`src/rtl/mem_arbiter.sv`:
```
// Two-port core-memory arbiter: grants the data-break or CPU requester one
// read/restore memory cycle (read, write or increment) and runs the handshake.
module mem_arbiter #(
    parameter logic [7:0] TIMEOUT = 8'd200
) (
    input  logic        clk,
    input  logic        reset,
    input  logic        cpu_req,
    input  logic [1:0]  cpu_op,
    input  logic [14:0] cpu_addr,
    input  logic [11:0] cpu_wdata,
    output logic        cpu_ack,
    input  logic        brk_req,
    input  logic [1:0]  brk_op,
    input  logic [14:0] brk_addr,
    input  logic [11:0] brk_wdata,
    output logic        brk_ack,
    output logic [11:0] rdata,
    output logic        busy,
    output logic        timeout_err,
    output logic        mem_start,
    input  logic        mem_done_n,
    input  logic        strobe_n,
    output logic [14:0] mem_addr,
    output logic [11:0] mem_wdata,
    input  logic [11:0] mem_rdata
);

    typedef enum logic [2:0] {
        IDLE    = 3'd0,
        ARM     = 3'd1,
        SENSE   = 3'd2,
        RESTORE = 3'd3,
        RELEASE = 3'd4
    } state_t;

    localparam logic [1:0] OP_READ  = 2'b00;
    localparam logic [1:0] OP_WRITE = 2'b01;
    localparam logic [1:0] OP_INC   = 2'b10;

    state_t      state, state_nxt;
    logic        sel_brk;
    logic [1:0]  op_q;
    logic        aborted;
    logic [7:0]  tmo_cnt;
    logic        grant;
    logic        capture;

    function automatic logic [11:0] inc_wrap(input logic [11:0] v);
        return v + 12'd1;
    endfunction

    function automatic logic [1:0] norm_op(input logic [1:0] op);
        return (op == 2'b11) ? OP_READ : op;
    endfunction

    assign grant   = (state == IDLE) && (brk_req || cpu_req);
    assign capture = (state == SENSE) && !strobe_n && !timeout_err;

    always_ff @(posedge clk or posedge reset) begin
        if (reset) state <= IDLE;
        else       state <= state_nxt;
    end

    always_comb begin
        state_nxt   = state;
        mem_start   = 1'b0;
        busy        = 1'b1;
        cpu_ack     = 1'b0;
        brk_ack     = 1'b0;
        timeout_err = 1'b0;
        case (state)
            IDLE: begin
                busy = 1'b0;
                if (brk_req || cpu_req) state_nxt = ARM;
            end
            ARM, SENSE, RESTORE: begin
                mem_start = 1'b1;
                // Abort wins over any handshake progress in the same cycle.
                if (tmo_cnt == TIMEOUT) begin
                    timeout_err = 1'b1;
                    state_nxt   = RELEASE;
                end else if (state == ARM && mem_done_n) begin
                    state_nxt = SENSE;
                end else if (state == SENSE && !strobe_n) begin
                    state_nxt = RESTORE;
                end else if (state == RESTORE && !mem_done_n) begin
                    state_nxt = RELEASE;
                end
            end
            RELEASE: begin
                cpu_ack   = !aborted && !sel_brk;
                brk_ack   = !aborted && sel_brk;
                state_nxt = IDLE;
            end
            default: state_nxt = IDLE;
        endcase
    end

    always_ff @(posedge clk or posedge reset) begin
        if (reset) begin
            sel_brk   <= 1'b0;
            op_q      <= OP_READ;
            aborted   <= 1'b0;
            tmo_cnt   <= 8'd0;
            mem_addr  <= 15'd0;
            mem_wdata <= 12'd0;
            rdata     <= 12'd0;
        end else begin
            if (grant) begin
                sel_brk   <= brk_req;
                op_q      <= norm_op(brk_req ? brk_op : cpu_op);
                mem_addr  <= brk_req ? brk_addr : cpu_addr;
                mem_wdata <= brk_req ? brk_wdata : cpu_wdata;
                aborted   <= 1'b0;
                tmo_cnt   <= 8'd0;
            end else if (mem_start) begin
                tmo_cnt <= tmo_cnt + 8'd1;
            end
            if (timeout_err) aborted <= 1'b1;
            // Reads restore the sensed word; increments restore it plus one.
            if (capture) begin
                rdata <= mem_rdata;
                if (op_q == OP_READ)     mem_wdata <= mem_rdata;
                else if (op_q == OP_INC) mem_wdata <= inc_wrap(mem_rdata);
            end
        end
    end

endmodule

```
`config.mk`:
```
export PLATFORM = ihp-sg13g2
export DESIGN_NAME = mem_arbiter
export DESIGN_NICKNAME = d
export VERILOG_FILES = /design/src/rtl/mem_arbiter.sv
export SDC_FILE = /design/constraint.sdc
export NUM_CORES = 1
export LEC_CHECK = 0
export ABC_AREA = 1
export BUFFER_PORTS_ARGS = -buffer_cell sg13g2_buf_2
export CORE_UTILIZATION = 51
export CTS_CLUSTER_SIZE = 8
export DETAILED_ROUTE_END_ITERATION = 7
export HOLD_SLACK_MARGIN = 0.06
export MAX_ROUTING_LAYER = Metal4
export PLACE_DENSITY = 0.81
export SYNTH_ARGS = -nofsm -noshare
export SYNTH_HDL_FRONTEND = slang
export SYNTH_SLANG_ARGS = --single-unit
```
`constraint.sdc`:
```
create_clock -name clk -period 1.6 [get_ports clk]
set_input_delay 0.32 -clock clk [delete_from_list [all_inputs] [get_ports clk]]
set_output_delay 0.32 -clock clk [all_outputs]
set_load 0.005 [all_outputs]
```
* After elaboration in Yosys (flattened, before gate mapping)
Index checks and enable logic that the tools add are counted.
Operators by class: shifts and indexed selects 0, divide/modulo/power cells 0, multipliers 0, $add $sub $neg 2, $lt $le $gt $ge 0, eq/ne operators 9, muxes and demuxes 24, reduce and logical (&&, ||, !) cells 19, bitwise gates (word level) 0
Operator list (number):
- $mux W12 | 5
- $mux W8 | 2
- $mux W15 | 1
- $mux W3 | 5
- $add A12 B1 Y12 const B | 1
- $add A8 B1 Y8 const B | 1
- $eq A8 B8 Y1 const B | 1
- $mux W1 | 8
- $logic_and A1 B1 Y1 | 7
- $eq A3 B2 Y1 const B | 2
- $pmux W3 S2 | 1
- $logic_not A1 Y1 | 5
- $ne A5 B5 Y1 const B | 1
- $eq A2 B2 Y1 const B | 2
- $mux W2 | 2
- $reduce_bool A2 Y1 | 2
- $eq A3 B1 Y1 const B | 1
- $eq A3 B3 Y1 const B | 1
- $logic_not A3 Y1 | 1
- $reduce_or A3 Y1 | 1
- $logic_not A2 Y1 | 1
- $ne A2 B1 Y1 const B | 1
- $reduce_and A2 Y1 | 1
- $logic_or A1 B1 Y1 | 1
Storage, ports and cells: memory bits (writable) 0, memories kept 0, memory bits (read-only) 0, flip-flop bits (word level) 54, bits of input ports 76, bits in latches 0, output and inout port bits 44, word-level logic and storage cells 62

* Longest topological paths before layout
Gate-level depths: netlist (run 1).
word-level depth 7, depth in mapped cells 9, depth with buffers taken out 9

* Worst setup path after synthesis (run 1)
No wires, ideal clock.
kind input port to flip-flop, start point input brk_req, end point register mem_addr[0], arrival time 998 ps, stages 7, required time 1472 ps, library setup time 128 ps, slack 474 ps, cells stage by stage buf_1 o21ai_1 buf_2 buf_2 buf_1 nand2_1 o21ai_1
Between the ends: word-level cells in the longest chain between the ends 2, elaborated cells between the ends (all ways) 3, those cells by class 1 x mux; 2 x reduce/logical
RTL lines:
- start, declared | RTL line 13 | input logic brk_req,
- $logic_or A1 B1 Y1 | RTL line 57 | assign grant = (state == IDLE) && (brk_req || cpu_req);
- $logic_and A1 B1 Y1 | RTL line 57
- end signal, assigned | RTL line 113 | mem_addr <= brk_req ? brk_addr : cpu_addr;
- end, declared | RTL line 24 | output logic [14:0] mem_addr,
Several ways; a longest one is shown, not always the timed one. A chain may end at the register's enable or synchronous reset.

* Worst setup path after layout (run 1)
start point register state[1], end point register mem_wdata[8]
Between the ends: word-level cells in the longest chain between the ends 6, elaborated cells between the ends (all ways) 14, those cells by class 3 x eq/ne; 5 x mux; 6 x reduce/logical
RTL lines:
- start, declared | RTL line 41 | state_t state, state_nxt;
- start signal, assigned | RTL line 62 | else state <= state_nxt;
- $eq A3 B1 Y1, or another cell as far along | RTL line 72 | case (state)
- $reduce_or A3 Y1 / $logic_and A1 B1 Y1 (equally long branches) | RTL line 72, 57
- $mux W1 / $mux W12 (equally long branches) | RTL line 72, 110
- $logic_not A1 Y1 / $mux W12 (equally long branches) | RTL line 58, 125
- $logic_and A1 B1 Y1 / $mux W12 (equally long branches) | RTL line 58, 124
- $mux W12 * | RTL line 122 | if (capture) begin
- end signal, assigned | RTL line 114 | mem_wdata <= brk_req ? brk_wdata : cpu_wdata;
- end signal, assigned | RTL line 124 | if (op_q == OP_READ) mem_wdata <= mem_rdata;
- end signal, assigned | RTL line 125 | else if (op_q == OP_INC) mem_wdata <= inc_wrap(mem_rdata);
- end, declared | RTL line 25 | output logic [11:0] mem_wdata,
Mark *: on every way between the ends. The rest lies on a longest branch, timed or not.

==> results of run 1 <==
==> state kept, by name, summed over array words and instances, names as in the netlist <==
register   flops
mem_wdata     12
op_q           2
rdata         12
aborted        1
state          3
sel_brk        1
mem_addr      15
tmo_cnt        8
==> power groups by stage <==
stage | combinational [W] | sequential (W) | clock, W
finish | 0.00147 | 0.00284 | 0.000491
global route | 0.00165 | 0.00289 | 0.000552
CTS | 0.00149 | 0.00284 | 0.000505
detailed placement | 0.00148 | 0.00287 | 0
global placement | 0.00143 | 0.00285 | 0
floorplan | 0.000752 | 0.00282 | 0
==> final cells by class <==
cell class,count,area [um2],area share [%]
multi-input combinational,256,2250,33.9
clock inverter,2,10.9,0.164
inverter,33,181,2.73
sequential,54,2650,39.9
clock buffer,9,131,1.97
timing repair buffer,156,1420,21.3
==> worst max path at each step <==
| stage | slack (ps) | startpoint | depth (start not counted) | end |
|---|---|---|---|---|
| 4_1_cts | 240 | tmo_cnt[1] | 7 | timeout_err |
| 6_report | 240 | state[1] | 7 | mem_wdata[8] |
| 3_5_place_dp | 140 | brk_req | 5 | tmo_cnt[4] |
| 5_1_grt | 90 | tmo_cnt[1] | 7 | timeout_err |
| 3_3_place_gp | 180 | brk_req | 5 | tmo_cnt[4] |
| 2_1_floorplan | 130 | reset | 1 | aborted |
==> logic make-up (layout without fill, tap and decap cells) <==
group / after synthesis / count (layout) / synth area share (%)
AOI/OAI and AO/OA: 82 / 82 / 14.4
xor gates and xnor gates: 3 / 3 / 0.834
buffers and inverters: 49 / 200 / 6.19
DFF: 54 / 54 / 50.7
muxes: 3 / 3 / 1.04
and+or+nand+nor: 168 / 168 / 26.9
==> tightest hold or removal path, cell delays in order <==
cell and delay (ps):
buf_2 60, inv_1 40, o21ai_1 60
==> metrics by stage <==
stage               instance area, um2  utilization, %
floorplan                         5220               -
global placement                  6490            65.5
detailed placement                6490            65.5
CTS                               6640            67.0
global route                      6640            67.0
finish                            6640            67.0
==> routing by layer <==
layer	global-route usage [%]	wire length [um]
Metal5	-	0
Metal3	13.9	5110
Metal4	0	219
Metal2	22.2	6470
==> cells in the final DEF (no fill, tap or decap), types with 8 or more instances in the layout <==
cell and instances:
nand2_1 65, nor3_1 8, buf_4 11, nand3_1 22, o21ai_1 61, nor2_1 22
inv_1 34, a21oi_1 19, nand2b_1 32, dfrbpq_1 54, buf_2 121, buf_1 30
==> reports/metrics.cfg, run 1 <==
[routing]
drc=0
wl_per_cell_um=23.1
viasPerCell=5.42
drt-initial-drc-count=161
dr_total_vias=2766
ant_nets=0
routed_wirelength_um=11800
dr.pass1.iters=4

[die]
initial_core_util_pct=52.7
n_tap_cell=0
core-area_um2=9910
dieArea_um2=18500
std_cell_rows=26
io_pins=120
die_w_um=136
chipHeight_um=136

[cells_and_area]
syn2layout_area_growth_pct=27.1
n_antenna_cell=0
nFillCells=527
drive_gt1_share_pct=27.8
fin_nets=586
instances_no_fill=510

[grt]
grt_antenna_before_repair=0
grt_max_degree=9
grt.overflow.total=0
grt_first_pass_wirelength_um=17900
first_global_vias=2840
grt.total_usage_pct=12.2

[setup_path]
cpLargestDelayFamily=simple AND/OR/NAND/NOR gates
r2r_setup_slack_ps=240
cpMostUsedCell=nand3_1
crit_slowest_cell=nand3_1
reg2reg_depth=7
path_class=flip-flop to flip-flop
crit_path_end_kind=flip-flop
crit_chain=inv_1 > nor4_1 > nand3_1 > nand2_2 > inv_2 > nand2_1 > nand3_1
max_stage_delay_ps=340
required_ps=1710
crit_arrival_ps=1470
r2r_start=state[1]
r2r-end=mem_wdata[8]
crit_path_start_kind=flip-flop
critPathMaxFanout=5
crit_buf_inv=2

[power]
pwr-share-comb_pct=30.7
power_w=0.00480
switching_share_pct=26.2
p_seq_share_pct=59.1
p_switching_w=0.00126
p_leak_nw=239
p_int_w=0.00355
powerDensity_nw_per_um2=724
vdd_drop_max_mv=10.5
pwr-share-clk_pct=10.2

[clock_tree]
clock_path_buffers=2
clock-sinks=54
cts_made_buffers=9
cts-root-buf=buf_4
clkSlewWorstSetupHoldPaths_ps=50
htreeDepth=3
cts.repair.resized=0
cts_tree=done
cts_setup_buffers=0
hold_buffers=0
insertion_delay_ps=230

[timing]
drv_fanout=0
worst_slew_pin_slew_ps=405
post-route-min-period_ps=1360
setup_tns_ps=0
fmax_mhz=734
slew_headroom_pct=83.8
fin_ws_ps=237
final-setup-viol-count=0
final_hold_viol_count=0
slew_violations=0
grt_setup_unrepaired=no
holdWs_ps=290
clock_skew_ps=6.74
fin_crit_sh_pct=85.2

[run_status]
status=finished clean

[worst_hold_path]
whs_path_depth=3
holdPathEnd=rdata[8]
hold_path_class=primary input to flip-flop
min-delay-start=mem_rdata[8]

[placed_design]
portBuffers=119
dpl.cell_count=499
dp_slack_ps=136
place_congestion=0.701
dp_hpwl_um=9900

[yosys]
yosysMostFrequentCell=nand2_1
syn_nets=435
yosys-top-cells-count=nand2_1, o21ai_1, dfrbpq_1
netlist.area_leader.share_pct=50.7
yosysSeqAreaShare_pct=50.7
post_synth_num_cell_types=25
synth_area_per_cell_um2=14.5
yosysWarnings=1
syn-cell-area_um2=5220
synthTopCellsByArea=dfrbpq_1, o21ai_1, nand2_1
syn_inst=359
yosysTopAreaCell=dfrbpq_1
synth-seq-cells=54
ys.flop_type=dfrbpq_1

[run]
maxCapViolations=0

Power figures use the tool's default switching activity.
==> run 2: changes to the inputs <==
Settings changed: MAX_ROUTING_LAYER Metal4 to default, PLACE_DENSITY 0.81 to 0.82.
==> run 2 against run 1 <==
Effect of this change: power is 1.0% lower; via count is 2.7% higher; routed wire length is 1.1% higher; worst hold slack better by 5.1 ps; non-clock buffer count is 1 higher; maximum frequency is 1.4% higher; clock skew hardly changed; sequential power hardly changed; register-to-register slack better by 40 ps; clock power is 1% lower; final area is 0.66% lower; sequential share of layout area is 0.26 points higher; critical endpoint is now timeout_err; highest routed layer unchanged.
==> reports/metrics.cfg, run 2 (synthesis results as in run 1) <==
[grt]
first_global_vias=2968  ; +4.5%
grt_antenna_before_repair=0  ; unchanged
grt_max_degree=9  ; unchanged
grt.total_usage_pct=9.07  ; -3.1 points
grt.overflow.total=0  ; unchanged
grt_first_pass_wirelength_um=18600  ; +3.7%

[placed_design]
place_congestion=0.558  ; -20%
portBuffers=119  ; unchanged
dp_hpwl_um=10200  ; +2.8%
dp_slack_ps=234  ; +97.3 ps

[cells_and_area]
fin_nets=587  ; +0.17%
final_common_cell=buf_2
final_cell_mix=buf_2, nand2_1, o21ai_1
postLayoutCoreUtil_pct=66.5  ; -0.44 points
drive_gt1_share_pct=27.6  ; -0.25 points
top_register=mem_addr
reg.largest.list=mem_addr: 15 flops, mem_wdata: 12 flops, rdata: 12 flops
largest_reg_flops=15  ; unchanged
n_antenna_cell=0  ; unchanged
syn2layout_area_growth_pct=26.3
nFillCells=532  ; +0.95%

[timing]
grt_setup_unrepaired=no
slew_violations=0  ; unchanged
final_hold_viol_count=0  ; unchanged
setup_tns_ps=0  ; unchanged
fin_crit_sh_pct=84.0  ; -1.2 points
drv_fanout=0  ; unchanged
worst_slew_pin_slew_ps=242  ; -163 ps
fin_ws_ps=256  ; +18.7 ps
slew_headroom_pct=90.3  ; +6.5 points
clock_skew_ps=6.29  ; -0.449 ps
final-setup-viol-count=0  ; unchanged
fmax_mhz=744  ; +1.4%
post-route-min-period_ps=1340  ; -18.7 ps

[setup_path]
max_stage_delay_ps=250  ; -90 ps
critPathMaxFanout=6  ; +1
path_class=flip-flop to output pin
crit_path_end_kind=output pin
required_ps=1280  ; -430 ps
crit_buf_inv=3  ; +1
cpLargestDelayFamily=simple AND/OR/NAND/NOR gates
crit_slowest_cell=dfrbpq_1
crit_chain=nor2_2 > nor2_2 > nand3_1 > buf_1 > inv_1 > buf_2
cpMostUsedCell=nor2_2
crit_arrival_ps=1020  ; -450 ps
crit_path_start_kind=flip-flop

[routing]
dr_wl_metal4_um=240  ; +9.6%
viasPerCell=5.56  ; +2.5%
ant_nets=0  ; unchanged
wl_metal2_um=6390  ; -1.2%
routed_wirelength_um=11900  ; +1.1%
dr_total_vias=2840  ; +2.7%
drc=0  ; unchanged
metal3_length_um=5290  ; +3.6%
drt-initial-drc-count=199  ; +24%
wl_per_cell_um=23.3  ; +0.87%
dr.pass1.iters=4  ; unchanged

[die]
io_pins=120  ; unchanged
std_cell_rows=26  ; unchanged
core-area_um2=9910  ; unchanged
initial_core_util_pct=52.7  ; unchanged
n_tap_cell=0  ; unchanged
die_w_um=136  ; unchanged
dieArea_um2=18500  ; unchanged
chipHeight_um=136  ; unchanged

[clock_tree]
hold_buffers=0  ; unchanged
clock-sinks=54  ; unchanged
cts_tree=done
cts_setup_buffers=0  ; unchanged
clock_path_buffers=2  ; unchanged
insertion_delay_ps=230  ; about the same
cts.repair.resized=0  ; unchanged
htreeDepth=3  ; unchanged
cts_made_buffers=9  ; unchanged
clkSlewWorstSetupHoldPaths_ps=50  ; about the same
cts-root-buf=buf_4

[power]
vdd_drop_max_mv=8.19  ; -22%
p_leak_nw=242  ; +1.2%
power_w=0.00475  ; -1.0%
powerDensity_nw_per_um2=721  ; -0.37%

[run]
maxCapViolations=0  ; unchanged

[worst_hold_path]
hold_path_class=flip-flop to flip-flop

[run_status]
status=finished clean

run 2: per-stage QoR:
| stage | hold WS [ps] | instances | instance area, um2 |
|---|---|---|---|
| global placement | 278 | 500 | 6450 |
| floorplan | 275 | 359 | 5220 |
| finish | 295 | 511 | 6590 |
| detailed placement | 282 | 500 | 6450 |
| global route | 276 | 511 | 6590 |
| CTS | 280 | 511 | 6590 |
run 2: final timing paths:
| path | end | slack, ps | from | cells after the start |
|---|---|---|---|---|
| max reg2reg | tmo_cnt[7] | 280 | state[0] | 9 |
| min | rdata[9] | 300 | rdata[9] | 2 |
| min reg2reg | rdata[9] | 300 | rdata[9] | 2 |
| max in group asynchronous | mem_addr[0] | 830 | reset | 4 |
| min in group asynchronous | rdata[8] | 460 | reset | 2 |
| max | timeout_err | 260 | state[0] | 6 |
run 2: layer usage:
layer   GRT usage [%]  share of wire [%]
Metal5              0                  0
Metal2           22.7                 54
Metal4          0.229                2.0
Metal3           14.3                 44
run 2: worst min-delay path, cell delays in order, from the launching register on:
cell,delay (ps)
dfrbpq_1,180
nand2_1,40
o21ai_1,40
run 2: area by class of cell:
cell class / instances / area, um2 / share of cell area (%)
Inverter: 33 / 181 / 2.75
Timing Repair Buffer: 157 / 1370 / 20.8
Clock buffer: 9 / 131 / 1.98
Multi-Input combinational cell: 256 / 2250 / 34.2
Clock inverter: 2 / 10.9 / 0.165
Sequential cell: 54 / 2650 / 40.1
run 2: report_power, final:
part / switching (W) / total [W] / internal [W]
Clock: 0.000275 / 0.000486 / 0.000211
Combinational: 0.000753 / 0.00143 / 0.000673
Sequential: 0.000221 / 0.00284 / 0.00262
Total: 0.00125 / 0.00475 / 0.00350
==> run 3: changes to the inputs <==
Settings changed: CORE_UTILIZATION 51 to 46, PLACE_DENSITY 0.82 to 0.78.
Clock period 1.6 ns to 1.15 ns, I/O delays scaled along.
==> run 3 against run 2 <==
Effect of this change: setup slack lost 230 ps; core utilization shrank 3.0 points; worst hold slack lost 99 ps; largest cell class unchanged; count of clock-buffer cells in the layout is the same; non-clock buffer count grew 16; critical endpoint unchanged; global-route usage shrank 0.72 points; sequential power grew 39%; first-iteration DRC count shrank 14%.
==> reports/metrics.cfg, run 3 (synthesis results as in run 1) <==
[clock_tree]
cts-root-buf=buf_4
cts_made_buffers=9  ; unchanged
insertion_delay_ps=240  ; about the same
htreeDepth=3  ; unchanged
clkSlewWorstSetupHoldPaths_ps=60  ; about the same
hold_buffers=0  ; unchanged
cts_tree=done
clock-sinks=54  ; unchanged
clock_path_buffers=2  ; unchanged

[cells_and_area]
multi_input_area_um2=2280  ; +1.1%
drive_gt1_share_pct=33.2  ; +5.6 points
largest_reg_flops=15  ; unchanged
regArea_um2=2660  ; +0.41%
instances_no_fill=527  ; +3.1%
fin_nets=603  ; +2.7%
top_register=mem_addr
reg.largest.list=mem_addr: 15 flops, mem_wdata: 12 flops, rdata: 12 flops
nFillCells=589  ; +11%
final_cell_mix=buf_2, nand2_1, o21ai_1
syn2layout_area_growth_pct=31.9
postLayoutCoreUtil_pct=63.6  ; -3.0 points
n_antenna_cell=0  ; unchanged
final_common_cell=buf_2

[setup_path]
critPathMaxFanout=4  ; -2
r2r_start=state[1]
crit_arrival_ps=900  ; -120 ps
r2r-end=mem_wdata[7]
crit_path_end_kind=output pin
worstSetupPathDepth=7  ; +1
crit_slowest_cell=dfrbpq_2
cp-startpoint=tmo_cnt[0]
crit_path_start_kind=flip-flop
cpLargestDelayFamily=buffers and inverters
r2r_setup_slack_ps=20  ; -260 ps
required_ps=920  ; -360 ps
crit_chain=inv_1 > nand2_2 > nor2_2 > nand3_1 > buf_2 > inv_2 > buf_2
max_stage_delay_ps=200  ; -50 ps
reg2reg_depth=9  ; unchanged
cpMostUsedCell=buf_2
crit_buf_inv=4  ; +1
path_class=flip-flop to output pin
endpoint=timeout_err

[grt]
grt_first_pass_wirelength_um=18900  ; +1.5%
grt.overflow.total=0  ; unchanged
first_global_vias=3019  ; +1.7%
grt_antenna_before_repair=0  ; unchanged
grt.total_usage_pct=8.35  ; -0.72 points
grt_max_degree=9  ; unchanged

[timing]
fin_crit_sh_pct=98.2
worst_slew_pin_slew_ps=220  ; -22.3 ps
grt_setup_unrepaired=yes
fmax_mhz=886
final_hold_viol_count=0  ; unchanged
setup_tns_ps=0  ; unchanged
holdWs_ps=196  ; -99.4 ps
clock_skew_ps=9.66  ; +3.37 ps
drv_fanout=0  ; unchanged
final-setup-viol-count=0  ; unchanged
post-route-min-period_ps=1130
slew_violations=0  ; unchanged
slew_headroom_pct=91.2  ; +0.89 points

[run_status]
status=finished clean

[routing]
drt-initial-drc-count=171  ; -14%
viasPerCell=5.45  ; -2.0%
dr_wl_metal4_um=233  ; -2.9%
dr.pass1.iters=4  ; unchanged
wl_metal2_um=6830  ; +6.8%
wl_per_cell_um=23.4  ; about the same
routed_wirelength_um=12300  ; +3.2%
dr_total_vias=2870  ; +1.1%
metal3_length_um=5250  ; -0.81%
ant_nets=0  ; unchanged
drc=0  ; unchanged

[power]
powerDensity_nw_per_um2=987  ; +37%
p_leak_nw=285  ; +18%
vdd_drop_max_mv=9.20  ; +12%
power_w=0.00679  ; +43%

[placed_design]
portBuffers=119  ; unchanged
dpl.cell_count=507  ; +1.4%
dp_hpwl_um=10200  ; +0.52%
place_congestion=0.549  ; -1.5%

[die]
die_w_um=142  ; +3.9%
dieArea_um2=20000  ; +8.0%
chipHeight_um=142  ; +3.9%
io_pins=120  ; unchanged
n_tap_cell=0  ; unchanged
core-area_um2=10800  ; +9.3%
initial_core_util_pct=48.2  ; -4.5 points
std_cell_rows=27  ; +3.8%

[run]
maxCapViolations=0  ; unchanged

[worst_hold_path]
hold_path_class=primary input to flip-flop

## run 3: cell count changes in the layout (fill, tap and decap cells not counted), sizes merged
cell  delta
buf     +16
## run 3: repair_timing
| item | 4_1_cts | 5_1_grt |
|---|---|---|
| setup buffers | 2 | 7 |
| setup endpoints to repair | 1 | 31 |
| pin swaps | 1 | 8 |
| gates resized for setup | 8 | 14 |
## run 3: how the worst min path moves through the flow
stage / slack [ps] / endpoint / cells after the start / from
2_1_floorplan: 270 / mem_addr[5] / 2 / mem_addr[5]
3_3_place_gp: 280 / rdata[11] / 2 / rdata[11]
3_5_place_dp: 280 / rdata[11] / 2 / rdata[11]
4_1_cts: 190 / rdata[7] / 3 / mem_rdata[7]
5_1_grt: 200 / rdata[7] / 3 / mem_rdata[7]
6_report: 200 / rdata[7] / 3 / mem_rdata[7]
## run 3: per-stage QoR
step / area (um2) / setup WS [ps]
final: 6880 / 21.1
after CTS: 6770 / 0.645
after global placement: 6600 / 19.6
after global routing: 6880 / -89.1
after floorplan: 5220 / 70.3
after detailed placement: 6600 / -6.13
## run 3: metal layers
layer	GRT usage [%]	up-vias	share of wire (%)
Metal1	-	1555	-
Metal4	0	0	1.9
Metal2	21.1	1272	55
Metal3	13.2	43	43
Metal5	0	-	0
## run 3: layout make-up
cell class,count,area share [%]
multi-input combinational,256,33.1
clock inverter,2,0.158
timing repair buffer,173,23.5
sequential,54,38.6
clock buffer,9,1.90
inverter,33,2.77
## run 3: power by group
| part | internal [W] | switching (W) |
|---|---|---|
| logic | 0.00105 | 0.00110 |
| clock network | 0.000294 | 0.000401 |
| registers | 0.00365 | 0.000290 |
## run 3: worst register-to-register path, stage by stage (launching register included)
cell	delay, ps
dfrbpq_2	210
buf_1	90
inv_2	40
nor4_2	90
buf_2	120
nand2_2	70
nor2_2	110
buf_8	110
nand3_1	80
o21ai_1	60
